===== src/rtl/plant_pkg.sv =====
// -----------------------------------------------------------------------------
// plant_pkg
//   Shared types and io-field layout for the plant controller array.
//   - plant_state_e : per-channel controller state.
//   - FLD_*         : io field indices. Inputs use the first three, outputs the
//                     last three. Each field is NCH bits wide.
//   - *_base()      : first io bit of a field for a given channel count.
// -----------------------------------------------------------------------------
package plant_pkg;

   typedef enum logic [2:0] {
      IDLE  = 3'd0,
      RUN   = 3'd1,
      HOLD  = 3'd2,
      DONE  = 3'd3,
      FAULT = 3'd4
   } plant_state_e;

   // Inside a channel, the first three indices also select the bit of the
   // packed {fault, stop, start} input vector.
   localparam int FLD_START = 0;
   localparam int FLD_STOP  = 1;
   localparam int FLD_FAULT = 2;
   localparam int FLD_RUN   = 3;
   localparam int FLD_DONE  = 4;
   localparam int FLD_ALARM = 5;
   localparam int IO_FIELDS = 6;

   function automatic int field_base(input int nch, input int fld);
      return fld * nch;
   endfunction

   function automatic int start_base(input int nch);
      return field_base(nch, FLD_START);
   endfunction

   function automatic int stop_base(input int nch);
      return field_base(nch, FLD_STOP);
   endfunction

   function automatic int fault_base(input int nch);
      return field_base(nch, FLD_FAULT);
   endfunction

   function automatic int run_base(input int nch);
      return field_base(nch, FLD_RUN);
   endfunction

   function automatic int done_base(input int nch);
      return field_base(nch, FLD_DONE);
   endfunction

   function automatic int alarm_base(input int nch);
      return field_base(nch, FLD_ALARM);
   endfunction

endpackage


===== src/rtl/plant_channel.sv =====
// -----------------------------------------------------------------------------
// plant_channel
//   One plant controller channel: 2-flop synchroniser and debounce filter on
//   start/stop/fault, then a run-timer FSM (IDLE/RUN/HOLD/DONE/FAULT).
//   Optional HOLD watchdog under macro PLANT_WATCHDOG_EN: HOLD_TO cycles in
//   HOLD force FAULT. Without the macro HOLD persists indefinitely.
// Ports
//   clk_i    : clock
//   rst_ni   : synchronous active-low reset
//   en_i     : channel enable (already combined with the global enable)
//   start_i  : raw asynchronous start (rising edge of filtered value acts)
//   stop_i   : raw asynchronous stop  (level)
//   fault_i  : raw asynchronous fault (level)
//   run_o    : state == RUN
//   done_o   : state == DONE
//   alarm_o  : state == FAULT
// -----------------------------------------------------------------------------
module plant_channel
   import plant_pkg::*;
#(
   parameter int CNT_W     = 8,
   parameter int RUN_TICKS = 100,
   parameter int DEB_LEN   = 3,
   parameter int HOLD_TO   = 64
) (
   input  logic clk_i,
   input  logic rst_ni,
   input  logic en_i,
   input  logic start_i,
   input  logic stop_i,
   input  logic fault_i,
   output logic run_o,
   output logic done_o,
   output logic alarm_o
);

   localparam int               DEB_W    = (DEB_LEN > 1) ? $clog2(DEB_LEN) : 1;
   localparam logic [DEB_W-1:0] DEB_MAX  = DEB_W'(DEB_LEN - 1);
   localparam logic [CNT_W-1:0] RUN_LOAD = CNT_W'(RUN_TICKS - 1);

   if (DEB_LEN < 1) begin : g_bad_deb_len
      $error("plant_channel: DEB_LEN must be >= 1");
   end
   if ((RUN_TICKS < 1) || (RUN_TICKS >= (1 << CNT_W))) begin : g_bad_run_ticks
      $error("plant_channel: RUN_TICKS must be in 1..2**CNT_W-1");
   end
   if (HOLD_TO < 1) begin : g_bad_hold_to
      $error("plant_channel: HOLD_TO must be >= 1");
   end

   // ---------------------------------------------------------------- filter
   logic [2:0]       raw_in;
   logic [2:0]       sync1_q;
   logic [2:0]       sync2_q;
   logic [2:0]       filt_q;
   logic [DEB_W-1:0] deb_cnt_q [3];
   logic             start_prev_q;

   assign raw_in = {fault_i, stop_i, start_i};

   // The filtered value flips once DEB_LEN consecutive synchronised samples
   // disagree with it; any agreeing sample restarts the count.
   always_ff @(posedge clk_i) begin
      // NOTE: state registers use non-blocking assignments so every flop
      // samples the pre-edge values, whatever order the statements are in.
      if (!rst_ni) begin
         sync1_q      <= '0;
         sync2_q      <= '0;
         filt_q       <= '0;
         start_prev_q <= 1'b0;
         // NOTE: this small counter array is control state, not storage, so
         // it is reset like any other register; large data memories are not.
         for (int i = 0; i < 3; i++) begin
            deb_cnt_q[i] <= '0;
         end
      end else begin
         sync1_q      <= raw_in;
         sync2_q      <= sync1_q;
         start_prev_q <= filt_q[FLD_START];
         for (int i = 0; i < 3; i++) begin
            if (sync2_q[i] == filt_q[i]) begin
               deb_cnt_q[i] <= '0;
            end else if (deb_cnt_q[i] == DEB_MAX) begin
               filt_q[i]    <= sync2_q[i];
               deb_cnt_q[i] <= '0;
            end else begin
               deb_cnt_q[i] <= deb_cnt_q[i] + DEB_W'(1);
            end
         end
      end
   end

   logic start_edge;
   logic start_lvl;
   logic stop_lvl;
   logic fault_lvl;

   assign start_lvl  = filt_q[FLD_START];
   assign stop_lvl   = filt_q[FLD_STOP];
   assign fault_lvl  = filt_q[FLD_FAULT];
   assign start_edge = start_lvl & ~start_prev_q;

   // ------------------------------------------------------------------- FSM
   plant_state_e     state_q, state_d;
   logic [CNT_W-1:0] timer_q, timer_d;

`ifdef PLANT_WATCHDOG_EN
   localparam int                HOLD_W   = (HOLD_TO > 1) ? $clog2(HOLD_TO) : 1;
   localparam logic [HOLD_W-1:0] HOLD_MAX = HOLD_W'(HOLD_TO - 1);
   logic [HOLD_W-1:0] hold_cnt_q, hold_cnt_d;
`endif

   always_ff @(posedge clk_i) begin
      if (!rst_ni) begin
         state_q    <= IDLE;
         timer_q    <= '0;
`ifdef PLANT_WATCHDOG_EN
         hold_cnt_q <= '0;
`endif
      end else begin
         state_q    <= state_d;
         timer_q    <= timer_d;
`ifdef PLANT_WATCHDOG_EN
         hold_cnt_q <= hold_cnt_d;
`endif
      end
   end

   always_comb begin
      // NOTE: every variable gets a default before the case so that no path
      // leaves it unassigned, which would infer a latch.
      state_d    = state_q;
      timer_d    = timer_q;
`ifdef PLANT_WATCHDOG_EN
      hold_cnt_d = hold_cnt_q;
`endif
      case (state_q)
         IDLE: begin
            if (start_edge && en_i) begin
               state_d = RUN;
               timer_d = RUN_LOAD;
            end
         end
         RUN: begin
            if (fault_lvl) begin
               state_d = FAULT;
            end else if (!en_i) begin
               state_d = IDLE;
            end else if (stop_lvl) begin
               // The RUN cycle that sees stop still consumes its tick, so
               // RUN time before and after HOLD adds up to RUN_TICKS. The
               // timer saturates at 0 rather than wrapping.
               state_d = HOLD;
               timer_d = (timer_q == '0) ? '0 : timer_q - CNT_W'(1);
`ifdef PLANT_WATCHDOG_EN
               hold_cnt_d = '0;
`endif
            end else if (timer_q == '0) begin
               state_d = DONE;
            end else begin
               timer_d = timer_q - CNT_W'(1);
            end
         end
         HOLD: begin
            if (fault_lvl) begin
               state_d = FAULT;
            end else if (!en_i) begin
               state_d = IDLE;
            end else if (start_edge && !stop_lvl) begin
               state_d = RUN;
            end
`ifdef PLANT_WATCHDOG_EN
            else if (hold_cnt_q == HOLD_MAX) begin
               state_d = FAULT;
            end else begin
               hold_cnt_d = hold_cnt_q + HOLD_W'(1);
            end
`else
            // No watchdog: HOLD waits for start, disable or fault.
`endif
         end
         DONE: begin
            if (fault_lvl) begin
               state_d = FAULT;
            end else if (!start_lvl) begin
               state_d = IDLE;
            end
         end
         FAULT: begin
            // Sticky and independent of enable; needs an explicit stop once
            // the fault has cleared.
            if (!fault_lvl && stop_lvl) begin
               state_d = IDLE;
            end
         end
         default: state_d = IDLE;
      endcase
   end

   assign run_o   = (state_q == RUN);
   assign done_o  = (state_q == DONE);
   assign alarm_o = (state_q == FAULT);

endmodule


===== src/rtl/plant_ctrl_array.sv =====
// -----------------------------------------------------------------------------
// plant_ctrl_array
//   NCH independent plant controller channels mapped onto the io bus.
//   Optional HOLD watchdog in every channel under macro PLANT_WATCHDOG_EN.
// Ports
//   wb_clk_i : clock
//   wb_rst_i : synchronous active-low reset
//   wbs_we_i : global enable, ANDed with every chan_en bit
//   chan_en  : per-channel enable
//   io_in    : [ch]=start, [NCH+ch]=stop, [2NCH+ch]=fault
//   io_out   : [3NCH+ch]=run, [4NCH+ch]=done, [5NCH+ch]=alarm, others 0
//   io_oeb   : constant; outputs enabled (0) on [6NCH-1:3NCH] only
// -----------------------------------------------------------------------------
module plant_ctrl_array
   import plant_pkg::*;
#(
   parameter int NCH       = 4,
   parameter int IO_W      = 38,
   parameter int CNT_W     = 8,
   parameter int RUN_TICKS = 100,
   parameter int DEB_LEN   = 3,
   parameter int HOLD_TO   = 64
) (
   input  logic            wb_clk_i,
   input  logic            wb_rst_i,
   input  logic            wbs_we_i,
   input  logic [NCH-1:0]  chan_en,
   input  logic [IO_W-1:0] io_in,
   output logic [IO_W-1:0] io_out,
   output logic [IO_W-1:0] io_oeb
);

   localparam int START_B = start_base(NCH);
   localparam int STOP_B  = stop_base(NCH);
   localparam int FAULT_B = fault_base(NCH);
   localparam int RUN_B   = run_base(NCH);
   localparam int DONE_B  = done_base(NCH);
   localparam int ALARM_B = alarm_base(NCH);
   localparam int USED_W  = IO_FIELDS * NCH;

   if (USED_W > IO_W) begin : g_bad_io_w
      $error("plant_ctrl_array: 6*NCH must not exceed IO_W");
   end

   logic [NCH-1:0] run;
   logic [NCH-1:0] done;
   logic [NCH-1:0] alarm;

   for (genvar ch = 0; ch < NCH; ch++) begin : g_ch
      plant_channel #(
         .CNT_W     (CNT_W),
         .RUN_TICKS (RUN_TICKS),
         .DEB_LEN   (DEB_LEN),
         .HOLD_TO   (HOLD_TO)
      ) u_chan (
         .clk_i   (wb_clk_i),
         .rst_ni  (wb_rst_i),
         .en_i    (chan_en[ch] & wbs_we_i),
         .start_i (io_in[START_B+ch]),
         .stop_i  (io_in[STOP_B+ch]),
         .fault_i (io_in[FAULT_B+ch]),
         .run_o   (run[ch]),
         .done_o  (done[ch]),
         .alarm_o (alarm[ch])
      );
   end

   always_comb begin
      io_out = '0;
      for (int ch = 0; ch < NCH; ch++) begin
         io_out[RUN_B+ch]   = run[ch];
         io_out[DONE_B+ch]  = done[ch];
         io_out[ALARM_B+ch] = alarm[ch];
      end
   end

   // Input field bits drive inputs (1), output field bits drive out (0),
   // the unused upper bits stay as inputs.
   for (genvar i = 0; i < IO_W; i++) begin : g_oeb
      assign io_oeb[i] = (i < RUN_B) || (i >= USED_W);
   end

   // Pins above the input fields are not inputs of this block.
   logic unused_io_in;
   assign unused_io_in = ^io_in[IO_W-1:RUN_B];

endmodule

===== config.mk =====
export PLATFORM = ihp-sg13g2
export DESIGN_NAME = plant_ctrl_array
export DESIGN_NICKNAME = d
export VERILOG_FILES = /design/src/rtl/plant_pkg.sv /design/src/rtl/plant_channel.sv /design/src/rtl/plant_ctrl_array.sv
export SDC_FILE = /design/constraint.sdc
export NUM_CORES = 1
export LEC_CHECK = 0
export ABC_AREA = 1
export BUFFER_PORTS_ARGS = -buffer_cell sg13g2_buf_4
export CAP_MARGIN = 20
export CORE_MARGIN = 17
export CORE_UTILIZATION = 40
export CTS_BUF_LIST = sg13g2_buf_8
export DETAILED_ROUTE_END_ITERATION = 16
export GPL_TIMING_DRIVEN = 0
export HOLD_SLACK_MARGIN = 0.06
export PLACE_DENSITY_LB_ADDON = 0.2
export RECOVER_POWER = 50
export SLEW_MARGIN = 20
export SYNTH_ARGS = -nofsm -noshare
export SYNTH_HDL_FRONTEND = slang
export SYNTH_SLANG_ARGS = --single-unit

===== constraint.sdc =====
create_clock -name wb_clk_i -period 2.2 [get_ports wb_clk_i]
set_clock_uncertainty 0.1 [all_clocks]
set_input_delay 0.11 -clock wb_clk_i [delete_from_list [all_inputs] [get_ports wb_clk_i]]
set_output_delay 0.11 -clock wb_clk_i [all_outputs]
set_load 0.05 [all_outputs]

=== Yosys cells after proc, flatten, opt, wreduce, memory -nomap -nowiden ===
Memory sizes are Yosys's and may differ from the RTL's.
Index checks and enable logic that the tools add are counted.

* Bits in registers: 84
* Memory bits (writable): 24
* Input port bits: 45
* Output and inout bits: 76
* Logic and storage cells: 481
* Memories: 4

* $add $sub $neg: 16
* Eq/ne operators: 72
* Multiplexer cells: 245
* Bitwise logic cells: 60
* Reductions and logical operators: 52

{| class="wikitable"
|+ Memories
! name !! words !! bits a word !! read ports !! clocked after memory_dff !! wr ports !! RTL line !! RTL
|-
| g_ch[0].u_chan.deb_cnt_q || 3 || 2 || 3 || 0 || 3 || plant_channel.sv:56 || <nowiki>logic [DEB_W-1:0] deb_cnt_q [3];</nowiki>
|-
| g_ch[1].u_chan.deb_cnt_q || 3 || 2 || 3 || 0 || 3 || plant_channel.sv:56 ||
|-
| g_ch[2].u_chan.deb_cnt_q || 3 || 2 || 3 || 0 || 3 || plant_channel.sv:56 ||
|-
| g_ch[3].u_chan.deb_cnt_q || 3 || 2 || 3 || 0 || 3 || plant_channel.sv:56 ||
|}

{| class="wikitable"
|+ Operators with widths
! cell !! count
|-
| 8-bit 2-to-1 mux || 24
|-
| 1-bit 2-to-1 mux || 133
|-
| 3-bit 2-to-1 mux || 44
|-
| 2-bit 2-to-1 mux || 36
|-
| 8-bit one-hot mux with 2 select lines || 4
|-
| 3-bit one-hot mux with 5 select lines || 4
|-
| 5-bit AND reduction || 8
|-
| 1-bit OR || 36
|-
| 8-bit zero test || 4
|-
| 8-bit by 1-bit subtractor with 8-bit output (second input constant) || 4
|-
| 2-bit by 1-bit adder with 2-bit output (second input constant) || 12
|-
| 2-bit == test (second input constant) || 12
|-
| 3-bit by 2-bit == test with 1-bit output (second input constant) || 8
|-
| 3-bit != test (second input constant) || 8
|-
| 2-bit AND reduction || 12
|-
| 5-bit != test (second input constant) || 4
|-
| 2-bit by 1-bit != test with 1-bit output (second input constant) || 8
|-
| 2-bit != test (second input constant) || 8
|-
| 4-bit != test (second input constant) || 4
|-
| 1-bit NOT || 16
|-
| 1-bit == test || 12
|-
| 3-bit by 1-bit == test with 1-bit output (second input constant) || 4
|-
| 3-bit == test (second input constant) || 4
|-
| 1-bit logical AND || 12
|-
| 4 further kinds || 24
|}

=== Depth between registers and ports, before layout ===
Gate-level depths: netlist (run 1).
An unclocked memory read counts as a cell.

* Depth after elaboration: 8
* Gate-level depth with buffers: 11
* Depth with buffers taken out: 11

=== By module ===
A second synthesis (run 1) with hierarchy kept.

* Cells, all modules: 805
* Area, all modules: 10752.1 µm²

{| class="wikitable"
|+ Modules (own cells, without submodules)
! module !! instances !! cells each !! area an instance (µm²) !! seq. area each (µm²)
|-
| plant_channel (g_ch[0].u_chan ...) || 2 || 182 || 2552.9 || 1322.7
|-
| plant_channel (g_ch[2].u_chan) || 1 || 184 || 2560.1 || 1322.7
|-
| plant_channel (g_ch[3].u_chan) || 1 || 183 || 2552.9 || 1322.7
|-
| plant_ctrl_array || 1 || 74 || 533.4 || 0.0
|}

=== Worst setup path after synthesis (run 1) ===
No wires, ideal clock.

* Path type: register to register
* From: reg g_ch[0].u_chan.timer_q[0]
* To: reg g_ch[0].u_chan.timer_q[7]
* Setup time: 118 ps
* Arrival: 1123 ps
* Required time: 1982 ps
* Path slack: 859 ps
* Stages on the path, launching flop included: 9
* Buffers on the path: 0
* Clock period less this slack: 1341 ps
* Cells stage by stage: dfrbpq_1 nor2_2 nand4_1 nor3_2 nand3_1 nand2_2 nand2_2 nor2b_1 nor2_2

* Word-level cells in the longest chain between the ends: 6
* Elaborated cells between the ends (all ways): 10

{| class="wikitable"
|+ Ends and longest elaborated chain
! element !! RTL line !! RTL
|-
| from (decl) || plant_channel.sv:105 || <nowiki>logic [CNT_W-1:0] timer_q, timer_d;</nowiki>
|-
| from (signal assigned) || plant_channel.sv:122 || <nowiki>timer_q <= timer_d;</nowiki>
|-
| 8-bit by 1-bit subtractor with 8-bit output or 8-bit zero test (tied branches) || plant_channel.sv:154, plant_channel.sv:161, plant_channel.sv:158 ||
|-
| 8-bit 2-to-1 mux, on equally long branches || plant_channel.sv:158, plant_channel.sv:154 ||
|-
| 8-bit 2-to-1 mux || plant_channel.sv:149 || <nowiki>end else if (stop_lvl) begin</nowiki>
|-
| 8-bit 2-to-1 mux || plant_channel.sv:147 || <nowiki>end else if (!en_i) begin</nowiki>
|-
| 8-bit 2-to-1 mux || plant_channel.sv:145 || <nowiki>if (fault_lvl) begin</nowiki>
|-
| 8-bit one-hot mux with 2 select lines || plant_channel.sv:137 || <nowiki>case (state_q)</nowiki>
|}

Parallel ways exist; a longest one is shown, timed or not. The select of a mux whose other input is x is not followed.
A chain may end at the register's enable or synchronous reset.

=== Final worst setup path (run 1) ===
* From: reg g_ch[1].u_chan.timer_q[0]
* To: reg g_ch[1].u_chan.timer_q[7]

* Word-level cells in the longest chain between the ends: 6
* Elaborated cells between the ends (all ways): 10

{| class="wikitable"
|+ Ends and longest elaborated chain
! element !! RTL line
|-
| from (decl) || plant_channel.sv:105
|-
| from (signal assigned) || plant_channel.sv:122
|-
| 8-bit by 1-bit subtractor with 8-bit output or 8-bit zero test (tied branches) || plant_channel.sv:154, plant_channel.sv:161, plant_channel.sv:158
|-
| 8-bit 2-to-1 mux, on equally long branches || plant_channel.sv:158, plant_channel.sv:154
|-
| 8-bit 2-to-1 mux || plant_channel.sv:149
|-
| 8-bit 2-to-1 mux || plant_channel.sv:147
|-
| 8-bit 2-to-1 mux || plant_channel.sv:145
|-
| 8-bit one-hot mux with 2 select lines || plant_channel.sv:137
|}

Parallel ways exist; a longest one is shown, timed or not. The select of a mux whose other input is x is not followed.

==> summary.txt, run 1 <==
Outcome
  • Run status: finished with violations
  • Failing checks: max-fanout violations

Floorplan
  • Well-Tap Cells: 0
  • DIE HEIGHT: 198 um
  • Boundary Pins: 121
  • Die Span X: 198 um
  • Area of the die: 39400 sq um
  • Initial standard-cell utilization of the core: 40.5%
  • Area of the core: 26700 sq um
  • Number of core rows: 43

STA
  • Maximum achievable frequency: 0.596 GHz
  • Final worst path period need: 1.68 ns
  • Max-fanout violation count: 1
  • Setup Viol. Count Final: 0
  • Accumulated negative setup slack: 0 ns
  • Worst hold-check slack: 0.107 ns
  • Final hold violation count: 0
  • RSZ-0062 raised after global routing: no
  • Max-slew violation count: 0
  • Slew @ Worst Pin: 0.367 ns
  • Tightest slew margin relative to the limit: 85.4%
  • Share of the cycle needed by the critical path after routing: 76.3%

Routing
  • Final routed wirelength across all metal layers: 18400 um
  • Antenna viol nets, final: 0
  • First drt pass iteration count: 4
  • Top routing layer used: Metal4
  • Ratio of routed vias to standard cells: 4.71
  • Wire length on Metal4: 209 um
  • Count of unresolved DRC violations after routing: 0
  • Via count: 4898
  • Average wire per cell in the routed design: 17.7 um
  • Number of DRC markers after the initial detailed-route iteration: 177
  • Metal3 wire length: 8600 um
  • Metal2 Wirelength: 9630 um

Clocking
  • Skew-Pair Late Insertion Delay: 0.23 ns
  • Buffer type at the clock tree root: sg13g2_buf_8
  • Htree depth: 4
  • CTS tree: built
  • Number of sinks on the clock net: 108
  • Resized cells post-CTS: 0
  • Number of buffers inserted for hold repair after clock tree synthesis: 12
  • Bufs on Longest Clock Path: 2
  • Post-CTS setup-driven buffer insertion count: 0
  • Number of buffers inserted during clock tree synthesis: 17
  • Clock transition at the registers of the reported paths: 0.03 ns

Setup path
  • Depth of the most critical reg-to-reg path: 9
  • Critical path arrival: 1.70 ns
  • Cell with the largest stage delay on the worst path: sg13g2_nand4_1
  • Destination of the worst register-to-register timing path: g_ch[1].u_chan.timer_q[7]$_SDFFE_PN0P_
  • Longest individual stage delay on the worst path: 0.25 ns
  • Critical path startpoint category: flip-flop
  • Launching point of the worst reg2reg path: g_ch[1].u_chan.timer_q[0]$_SDFFE_PN0P_
  • Peak fanout along the critical path: 8
  • Sort of element at the end of the critical path: flip-flop
  • Internal reg-to-reg setup slack: 0.52 ns
  • Worst Path Required: 2.22 ns
  • Most frequent cell on the critical path: sg13g2_nand2_2
  • Cells along the critical path: nor2_2 > nand4_1 > nor3_2 > nand3_1 > nand2_2 > buf_1 > nand2_2 > nor2b_1 > nor2_1
  • Classification of the worst setup path: flip-flop to flip-flop

Power and ir drop
  • Static power due to leakage: 895 nW
  • Internal power: 3.39 mW
  • Power density over the cells: 316 nW/um^2
  • Combinational Power Share: 9.7%
  • Register share of total power: 65.5%
  • Net Sw Power: 0.766 mW
  • Clock network power share: 24.9%
  • Share of total power consumed by net switching: 18.4%
  • Worst voltage drop across the vdd grid: 5.87 mV

Synthesis
  • Post-Synthesis Mean Instance Area: 13.6 sq um
  • Synthesized instance count: 793
  • Yosys reg bits: 108
  • Cell area after synthesis: 10800 sq um
  • Most numerous cell types in the synthesized netlist: 141 x sg13g2_nand2_1, 114 x sg13g2_inv_1, 108 x sg13g2_dfrbpq_1
  • Register area share after synthesis: 48.9%
  • Biggest area consumer among synthesized cells: sg13g2_dfrbpq_1
  • Cell variety after synth: 23
  • Synth top area cells: sg13g2_dfrbpq_1 49%, sg13g2_nand2_1 9.5%, sg13g2_buf_1 6.2%, sg13g2_nand3_1 6.1%, sg13g2_inv_1 5.7%
  • Top FF cell, synth: sg13g2_dfrbpq_1
  • Most frequent cell after synthesis: sg13g2_nand2_1
  • Area share of the largest cell type after synthesis: 48.9%
  • Yosys synthesis warning count: 1

Cells and area
  • Fraction of final layout cells sized beyond drive strength 1: 6.25%
  • Antenna diode count: 0
  • Combined area of the multi-input logic cells: 4190 sq um
  • Syn-to-layout area delta: 21.6%
  • Sequential cell area: 5290 sq um
  • Number of nets in the finished design: 1083
  • Filler cell count in the final layout: 1609

GRT
  • Global-route wire length before repair: 30300 um
  • Vias in the first global route: 5087
  • Number of antenna violations at the first check in global routing: 0
  • Total global routing overflow: 0
  • Largest net degree at the start of global routing: 17
  • GRT Total Usage: 6.61%

Min path
  • Hold Path End: g_ch[3].u_chan.filt_q[0]$_SDFFE_PN0P_
  • Worst hold path cell count: 4
  • Class of the tightest hold or removal check: input pin to flip-flop
  • Worst Hold Launch: wb_rst_i

Run
  • Reported max-cap violation count: 0

Placement
  • # port buffers: 28
  • Weighted congestion reported at the end of routability-driven placement: 0.591
  • Placed wire-length estimate: 14300 um
layout make-up:
type / count / area share [%]
tie cells: 172 / 9.49
plain buffers: 93 / 5.14
repair buffers: 56 / 5.24
clock inverters: 4 / 0.165
multi-input cells: 474 / 31.9
clock buffers: 17 / 3.05
flip-flops and latches: 108 / 40.2
inverters: 116 / 4.83
worst max-delay path by stage:
stage               slack (ns)  cells after the start                              startpoint                                endpoint
floorplan                 0.86                      8  g_ch[0].u_chan.timer_q[0]$_SDFFE_PN0P_  g_ch[0].u_chan.timer_q[7]$_SDFFE_PN0P_
CTS                       0.53                      9  g_ch[1].u_chan.timer_q[0]$_SDFFE_PN0P_  g_ch[1].u_chan.timer_q[5]$_SDFFE_PN0P_
detailed placement        0.53                      9  g_ch[1].u_chan.timer_q[0]$_SDFFE_PN0P_  g_ch[1].u_chan.timer_q[5]$_SDFFE_PN0P_
global placement          0.61                      8  g_ch[3].u_chan.timer_q[0]$_SDFFE_PN0P_  g_ch[3].u_chan.timer_q[7]$_SDFFE_PN0P_
finish                    0.52                      9  g_ch[1].u_chan.timer_q[0]$_SDFFE_PN0P_  g_ch[1].u_chan.timer_q[7]$_SDFFE_PN0P_
global route              0.34                      9  g_ch[2].u_chan.timer_q[0]$_SDFFE_PN0P_  g_ch[2].u_chan.timer_q[2]$_SDFFE_PN0P_
logic make-up after synthesis:
family,after synthesis,share of synthesized area (%)
xor+xnor,16,2.15
flops,108,48.9
compound gates,71,5.95
buf+inv,209,12.1
other cells,2,0.134
simple gates,387,30.7
critical path: cells and delay by family (launching register included):
kind	cells	cell delay [ns]
buf+inv	1	0.17
flops	1	0.20
simple gates	8	1.09
through the flow:
step | cells | util [%] | power (mW) | setup slack [ns] | area, sq um
2_1_floorplan | 963 | - | 3.05 | 0.859 | 12100
3_5_place_dp | 1007 | 47.1 | 3.13 | 0.531 | 12600
5_1_grt | 1040 | 49.3 | 4.31 | 0.343 | 13200
6_report | 1040 | 49.3 | 4.16 | 0.521 | 13200
3_3_place_gp | 991 | 46.7 | 3.12 | 0.608 | 12500
4_1_cts | 1040 | 49.4 | 4.19 | 0.530 | 13200
sequential cells by signal, summed over array words and instances (netlist names):
name and flops:
g_ch.u_chan.timer_q 32, g_ch.u_chan.deb_cnt_q 24, g_ch.u_chan.filt_q 12, g_ch.u_chan.state_q 12
g_ch.u_chan.sync1_q 12, g_ch.u_chan.sync2_q 12, g_ch.u_chan.start_prev_q 4
cells in the final DEF, fill, tap and decap left out:
master                instances
sg13g2_xnor2_1               16
sg13g2_buf_8                 17
sg13g2_nor2b_1               34
sg13g2_buf_1                112
sg13g2_tielo                 38
sg13g2_nor2_2                 5
sg13g2_nand2_2                9
sg13g2_and2_1                 1
sg13g2_a21oi_1               52
sg13g2_tiehi                134
sg13g2_inv_1                118
sg13g2_o21ai_1               19
sg13g2_inv_2                  2
sg13g2_dlygate4sd3_1         12
sg13g2_and3_1                 2
sg13g2_nand3_1               73
sg13g2_nor3_2                 7
sg13g2_dfrbpq_1             108
sg13g2_nor3_1                57
sg13g2_buf_2                  1
sg13g2_nand3b_1               4
sg13g2_nand4_1                6
sg13g2_nand2b_1              22
sg13g2_nor2_1                26
sg13g2_buf_4                 24
sg13g2_nand2_1              141
power groups by stage:
stage	registers, mW	clock network (mW)	logic (mW)
after floorplan	2.75	0	0.303
after global placement	2.75	0	0.374
after detailed placement	2.75	0	0.382
after CTS	2.72	1.07	0.396
after global routing	2.72	1.14	0.446
final	2.72	1.03	0.402
layer usage:
layer / global-route usage, % / vias up
Metal1: - / 2849
Metal2: 15.6 / 1998
Metal3: 11.2 / 51
Metal4: 0 / 0
Metal5: 0 / -
No activity file was read; power rests on OpenSTA's default activity.
==> run 2: changes to the inputs <==
==> constraint.sdc (replaced) <==
create_clock -name wb_clk_i -period 1.6 [get_ports wb_clk_i]
set_clock_uncertainty 0.1 [all_clocks]
set_input_delay 0.08 -clock wb_clk_i [delete_from_list [all_inputs] [get_ports wb_clk_i]]
set_output_delay 0.08 -clock wb_clk_i [all_outputs]
set_load 0.05 [all_outputs]
==> summary.txt, run 2 (synthesized netlist as in run 1, its figures left out) <==
Outcome
  • Run status: finished with violations
  • Failing checks: max-fanout violations

Power and ir drop
  • Static power due to leakage: 880 nW
  • Power density over the cells: 426 nW/um^2
  • Worst voltage drop across the vdd grid: 6.97 mV

Setup path
  • Critical path startpoint category: flip-flop
  • Internal reg-to-reg setup slack: 0.08 ns
  • Destination of the worst register-to-register timing path: g_ch[3].u_chan.timer_q[7]$_SDFFE_PN0P_
  • Critical path arrival: 1.53 ns
  • Launching point of the worst reg2reg path: g_ch[3].u_chan.timer_q[0]$_SDFFE_PN0P_
  • Sort of element at the end of the critical path: flip-flop
  • Depth of the most critical reg-to-reg path: 8
  • Peak fanout along the critical path: 8
  • Worst Path Required: 1.61 ns
  • Classification of the worst setup path: flip-flop to flip-flop

Clocking
  • Skew-Pair Late Insertion Delay: 0.23 ns
  • Number of buffers inserted during clock tree synthesis: 17
  • Buffer type at the clock tree root: sg13g2_buf_8
  • CTS tree: built
  • Bufs on Longest Clock Path: 2
  • Htree depth: 4
  • Number of sinks on the clock net: 108
  • Clock transition at the registers of the reported paths: 0.03 ns

STA
  • Maximum achievable frequency: 0.657 GHz
  • Max-slew violation count: 0
  • Final setup slack of the worst path: 0.0781 ns
  • Tightest slew margin relative to the limit: 89.5%
  • Max-fanout violation count: 1
  • Setup Viol. Count Final: 0
  • Slew @ Worst Pin: 0.262 ns
  • Final hold violation count: 0
  • Share of the cycle needed by the critical path after routing: 95.1%
  • Final worst path period need: 1.52 ns

Floorplan
  • Area of the die: 39400 sq um
  • Well-Tap Cells: 0
  • Die Span X: 198 um
  • Number of core rows: 43
  • Area of the core: 26700 sq um
  • Initial standard-cell utilization of the core: 40.5%
  • Boundary Pins: 121
  • DIE HEIGHT: 198 um

Routing
  • Number of DRC markers after the initial detailed-route iteration: 187
  • Top routing layer used: Metal4
  • Ratio of routed vias to standard cells: 4.68
  • Metal2 Wirelength: 9670 um
  • Wire length on Metal4: 457 um
  • Via count: 5025
  • Final routed wirelength across all metal layers: 18800 um
  • Antenna viol nets, final: 0
  • Average wire per cell in the routed design: 17.5 um
  • First drt pass iteration count: 4
  • Count of unresolved DRC violations after routing: 0
  • Metal3 wire length: 8700 um

Placement
  • Placed wire-length estimate: 14300 um
  • Cell area reported after detailed placement: 12600 sq um
  • Post-Place Worst Slack: -0.0693 ns
  • # port buffers: 28
  • Weighted congestion reported at the end of routability-driven placement: 0.591

GRT
  • Total global routing overflow: 0
  • Number of antenna violations at the first check in global routing: 0
  • Vias in the first global route: 5106
  • GRT Total Usage: 6.63%
  • Largest net degree at the start of global routing: 17
  • Global-route wire length before repair: 30400 um

Run
  • Reported max-cap violation count: 0

Cells and area
  • Flip-flop count of the largest register after layout: 32
  • Largest registers: g_ch.u_chan.timer_q x32, g_ch.u_chan.deb_cnt_q x24
  • Antenna diode count: 0
  • Most frequent cells in the layout: 141 x sg13g2_nand2_1, 141 x sg13g2_buf_1, 134 x sg13g2_tiehi
  • Biggest register: g_ch.u_chan.timer_q
  • Syn-to-layout area delta: 24.2%
  • Number of nets in the finished design: 1117
  • Fraction of final layout cells sized beyond drive strength 1: 6.70%
  • Post-route cell area: 13400 sq um

Min path
  • Hold Path End: g_ch[3].u_chan.filt_q[0]$_SDFFE_PN0P_
  • Worst hold path cell count: 4
  • Worst Hold Launch: wb_rst_i
  • Class of the tightest hold or removal check: input pin to flip-flop
-- run 2: changes by cell type in the layout (fill, tap and decap cells not counted), sizes merged --
cell	before	now
buf	154	188
-- run 2: report_power, final --
group / total, mW / internal, mW / switching, mW
Sequential: 3.74 / 3.72 / 0.0200
Clock: 1.42 / 0.782 / 0.639
Combinational: 0.560 / 0.163 / 0.396
Total: 5.72 / 4.67 / 1.06
-- run 2: cell type report --
cell class	instances	area [sq um]
inverters	116	637
fillers	1602	13200
plain buffers	93	677
multi-input cells	474	4200
tie cells	172	1250
flip-flops and latches	108	5290
repair buffers	90	962
clock buffers	17	401
clock inverters	4	21.8
-- run 2: what timing repair did --
| item | CTS | global route |
|---|---|---|
| pin swaps | 1 | 12 |
| gates resized for setup | 0 | 4 |
| endpoints found under the hold margin | 12 | 0 |
| hold buffers | 12 | 0 |
| setup buffers | 3 | 31 |
| endpoints found under the setup margin | 23 | 32 |
-- run 2: layer usage --
metal	track usage [%]	up-vias
Metal5	0	-
Metal4	0	0
Metal3	11.3	58
Metal2	15.7	2051
Metal1	-	2916
-- run 2: worst max-delay path by stage --
stage | from | endpoint | slack (ns) | cells past startpoint
3_3_place_gp | g_ch[3].u_chan.timer_q[0]$_SDFFE_PN0P_ | g_ch[3].u_chan.timer_q[7]$_SDFFE_PN0P_ | 0.008 | 8
6_report | g_ch[3].u_chan.timer_q[0]$_SDFFE_PN0P_ | g_ch[3].u_chan.timer_q[7]$_SDFFE_PN0P_ | 0.08 | 8
4_1_cts | g_ch[0].u_chan.timer_q[0]$_SDFFE_PN0P_ | g_ch[0].u_chan.timer_q[7]$_SDFFE_PN0P_ | 0.007 | 8
3_5_place_dp | g_ch[1].u_chan.timer_q[0]$_SDFFE_PN0P_ | g_ch[1].u_chan.timer_q[5]$_SDFFE_PN0P_ | -0.07 | 9
2_1_floorplan | g_ch[0].u_chan.timer_q[0]$_SDFFE_PN0P_ | g_ch[0].u_chan.timer_q[7]$_SDFFE_PN0P_ | 0.26 | 8
5_1_grt | g_ch[3].u_chan.timer_q[0]$_SDFFE_PN0P_ | g_ch[3].u_chan.timer_q[7]$_SDFFE_PN0P_ | -0.04 | 8
-- run 2: per-stage QoR --
stage               hold WS (ns)  std cells  TNS [ns]  power, mW  utilization, %
finish                    0.0551       1074         0       5.72            50.4
global route              0.0934       1074    -0.168       5.93            50.4
CTS                       0.0622       1043         0       5.76            49.5
detailed placement         0.128       1007    -0.713       4.30            47.1
global placement           0.129        991         0       4.29            46.7
floorplan                 0.0631        963         0       4.19               -
-- run 2: critical path, cell delays in order (launching register included) --
cell and delay (ns):
sg13g2_dfrbpq_1 0.21, sg13g2_nor2_2 0.08, sg13g2_nand4_1 0.17, sg13g2_nor3_2 0.19
sg13g2_nand3_1 0.18, sg13g2_nand2_2 0.13, sg13g2_nand2_2 0.15, sg13g2_nor2b_1 0.11
sg13g2_nor2_1 0.06
==> run 3: changes to the inputs <==
--- a/config.mk
+++ b/config.mk
@@ -9,11 +9,12 @@
 export BUFFER_PORTS_ARGS = -buffer_cell sg13g2_buf_4
 export CAP_MARGIN = 20
 export CORE_MARGIN = 17
-export CORE_UTILIZATION = 40
+export CORE_UTILIZATION = 37
 export CTS_BUF_LIST = sg13g2_buf_8
 export DETAILED_ROUTE_END_ITERATION = 16
 export GPL_TIMING_DRIVEN = 0
 export HOLD_SLACK_MARGIN = 0.06
+export MAX_ROUTING_LAYER = Metal4
 export PLACE_DENSITY_LB_ADDON = 0.2
 export RECOVER_POWER = 50
 export SLEW_MARGIN = 20
==> constraint.sdc (replaced) <==
create_clock -name wb_clk_i -period 1.6 [get_ports wb_clk_i]
set_clock_uncertainty 0.1 [all_clocks]
set_input_delay 0.08 -clock wb_clk_i [delete_from_list [all_inputs] [get_ports wb_clk_i]]
set_output_delay 0.08 -clock wb_clk_i [all_outputs]
set_load 0.02 [all_outputs]
==> summary.txt, run 3 (synthesized netlist as in run 1, its figures left out) <==
Clocking
  • Htree depth: 4
  • Number of buffers inserted during clock tree synthesis: 17
  • Clock transition at the registers of the reported paths: 0.03 ns
  • Buffer type at the clock tree root: sg13g2_buf_8
  • Bufs on Longest Clock Path: 2
  • Skew-Pair Late Insertion Delay: 0.23 ns
  • CTS tree: built
  • Number of sinks on the clock net: 108

Routing
  • Ratio of routed vias to standard cells: 4.71
  • Count of unresolved DRC violations after routing: 0
  • Via count: 5012
  • First drt pass iteration count: 4
  • Antenna viol nets, final: 0
  • Number of DRC markers after the initial detailed-route iteration: 151
  • Average wire per cell in the routed design: 17.6 um
  • Final routed wirelength across all metal layers: 18700 um

Cells and area
  • Final core utilization: 47.2%
  • Fraction of final layout cells sized beyond drive strength 1: 6.29%
  • Number of nets in the finished design: 1108
  • Largest registers: g_ch.u_chan.timer_q x32, g_ch.u_chan.deb_cnt_q x24
  • Final instance count without filler cells: 1065
  • Most common cell after layout, fill and taps aside: sg13g2_nand2_1
  • Most frequent cells in the layout: 141 x sg13g2_nand2_1, 136 x sg13g2_buf_1, 134 x sg13g2_tiehi
  • Sequential cell area: 5290 sq um
  • Combined area of the multi-input logic cells: 4210 sq um
  • Biggest register: g_ch.u_chan.timer_q
  • Flip-flop count of the largest register after layout: 32
  • Syn-to-layout area delta: 23.5%
  • Filler cell count in the final layout: 1757
  • Antenna diode count: 0
  • Post-route cell area: 13400 sq um

Setup path
  • Cell with the largest stage delay on the worst path: sg13g2_dfrbpq_1
  • Peak fanout along the critical path: 6
  • Critical path arrival: 1.53 ns
  • Cells along the critical path: nor2_2 > nand4_1 > nor3_2 > buf_1 > buf_1 > buf_1 > buf_1 > nand2b_2 > a21oi_1 > nand2_1 > nor2b_1
  • Classification of the worst setup path: flip-flop to flip-flop
  • Most frequent cell on the critical path: sg13g2_buf_1
  • Critical path startpoint category: flip-flop
  • Longest individual stage delay on the worst path: 0.20 ns
  • Largest delay contributor family on the critical path: simple AND/OR/NAND/NOR gates
  • Bufs and invs on worst path: 4
  • Worst Path Required: 1.62 ns
  • Sort of element at the end of the critical path: flip-flop

Run
  • Reported max-cap violation count: 0

STA
  • Share of the cycle needed by the critical path after routing: 94.3%
  • Accumulated negative setup slack: 0 ns
  • Final hold violation count: 0
  • RSZ-0062 raised after global routing: yes
  • Setup Viol. Count Final: 0
  • Max-slew violation count: 0
  • Tightest slew margin relative to the limit: 89.3%
  • Slew @ Worst Pin: 0.268 ns
  • Maximum achievable frequency: 0.663 GHz
  • Final worst path period need: 1.51 ns
  • Max-fanout violation count: 1

Placement
  • Weighted congestion reported at the end of routability-driven placement: 0.720
  • # port buffers: 28
  • Placed wire-length estimate: 14200 um
  • Inst Count DP: 1007
  • Cell area reported after detailed placement: 12600 sq um

Min path
  • Class of the tightest hold or removal check: input pin to flip-flop

Floorplan
  • Area of the die: 42000 sq um
  • Initial standard-cell utilization of the core: 38.2%
  • Number of core rows: 44
  • Die Span X: 205 um
  • DIE HEIGHT: 205 um
  • Well-Tap Cells: 0
  • Area of the core: 28300 sq um
  • Boundary Pins: 121

Power and ir drop
  • Register share of total power: 66.6%
  • Power density over the cells: 421 nW/um^2
  • Internal power: 4.67 mW
  • Clock network power share: 25.3%
  • Net Sw Power: 0.953 mW
  • Combinational Power Share: 8.1%
  • Worst voltage drop across the vdd grid: 9.63 mV
  • Static power due to leakage: 979 nW
  • Share of total power consumed by net switching: 16.9%

GRT
  • Global-route wire length before repair: 29800 um
  • Total global routing overflow: 0
  • Largest net degree at the start of global routing: 17
  • GRT Total Usage: 8.49%
  • Vias in the first global route: 5097
  • Number of antenna violations at the first check in global routing: 0

Outcome
  • Run status: finished with violations
  • Failing checks: max-fanout violations
## run 3: per-stage QoR
stage	hold slack (ns)	setup WS [ns]	total power, mW
floorplan	0.0631	0.259	4.09
detailed placement	0.129	-0.110	4.20
CTS	0.0636	0.0335	5.66
global route	0.0956	-0.0406	5.84
finish	0.0751	0.0918	5.62
global placement	0.128	-0.00992	4.19
## run 3: final cells by class
| type | count | share of cell area, % |
|---|---|---|
| timing repair buffer | 81 | 6.61 |
| buffer | 93 | 5.06 |
| tie | 172 | 9.34 |
| clock buffer | 17 | 3.00 |
| multi-input combinational | 474 | 31.5 |
| clock inverter | 4 | 0.163 |
| inverter | 116 | 4.75 |
| sequential | 108 | 39.6 |
## run 3: path summary, 6_finish.rpt
| path | startpoint | end | slack, ns | depth (start not counted) |
|---|---|---|---|---|
| max | g_ch[2].u_chan.timer_q[1]$_SDFFE_PN0P_ | g_ch[2].u_chan.timer_q[1]$_SDFFE_PN0P_ | 0.09 | 11 |
| min | wb_rst_i | g_ch[0].u_chan.deb_cnt_q[0][0]$_SDFF_PN0_ | 0.08 | 5 |
| max reg2reg | g_ch[2].u_chan.timer_q[1]$_SDFFE_PN0P_ | g_ch[2].u_chan.timer_q[1]$_SDFFE_PN0P_ | 0.09 | 11 |
| min reg2reg | g_ch[2].u_chan.sync1_q[1]$_SDFF_PN0_ | g_ch[2].u_chan.sync2_q[1]$_SDFF_PN0_ | 0.15 | 2 |
## run 3: what timing repair did
action,4_1_cts,5_1_grt
pin swaps,1,11
setup buffers,4,20
endpoints found under the hold margin,14,0
endpoints found under the setup margin,26,30
hold buffers,13,0
resized for setup,1,4
## run 3: power by group through the flow
| stage | clock network [mW] | logic (mW) | registers, mW |
|---|---|---|---|
| 3_3_place_gp | 0 | 0.411 | 3.78 |
| 4_1_cts | 1.48 | 0.443 | 3.74 |
| 6_report | 1.42 | 0.457 | 3.74 |
| 5_1_grt | 1.57 | 0.521 | 3.74 |
| 2_1_floorplan | 0 | 0.314 | 3.77 |
| 3_5_place_dp | 0 | 0.420 | 3.78 |
## run 3: layer usage
metal   global-route usage (%)  wire length, um  vias to the layer above
Metal5                       -                0                        -
Metal4                       0              148                        0
Metal1                       -                -                     2892
Metal3                    10.4             8830                       25
Metal2                    14.5             9750                     2095
## run 3: worst register-to-register path, stage delays in order (launching register included)
cell             delay (ns)
sg13g2_dfrbpq_1        0.20
sg13g2_nor2_2          0.09
sg13g2_nand4_1         0.16
sg13g2_nor3_2          0.17
sg13g2_buf_1           0.11
sg13g2_buf_1           0.08
sg13g2_buf_1           0.07
sg13g2_buf_1           0.09
sg13g2_nand2b_2        0.10
sg13g2_a21oi_1         0.09
sg13g2_nand2_1         0.06
sg13g2_nor2b_1         0.07
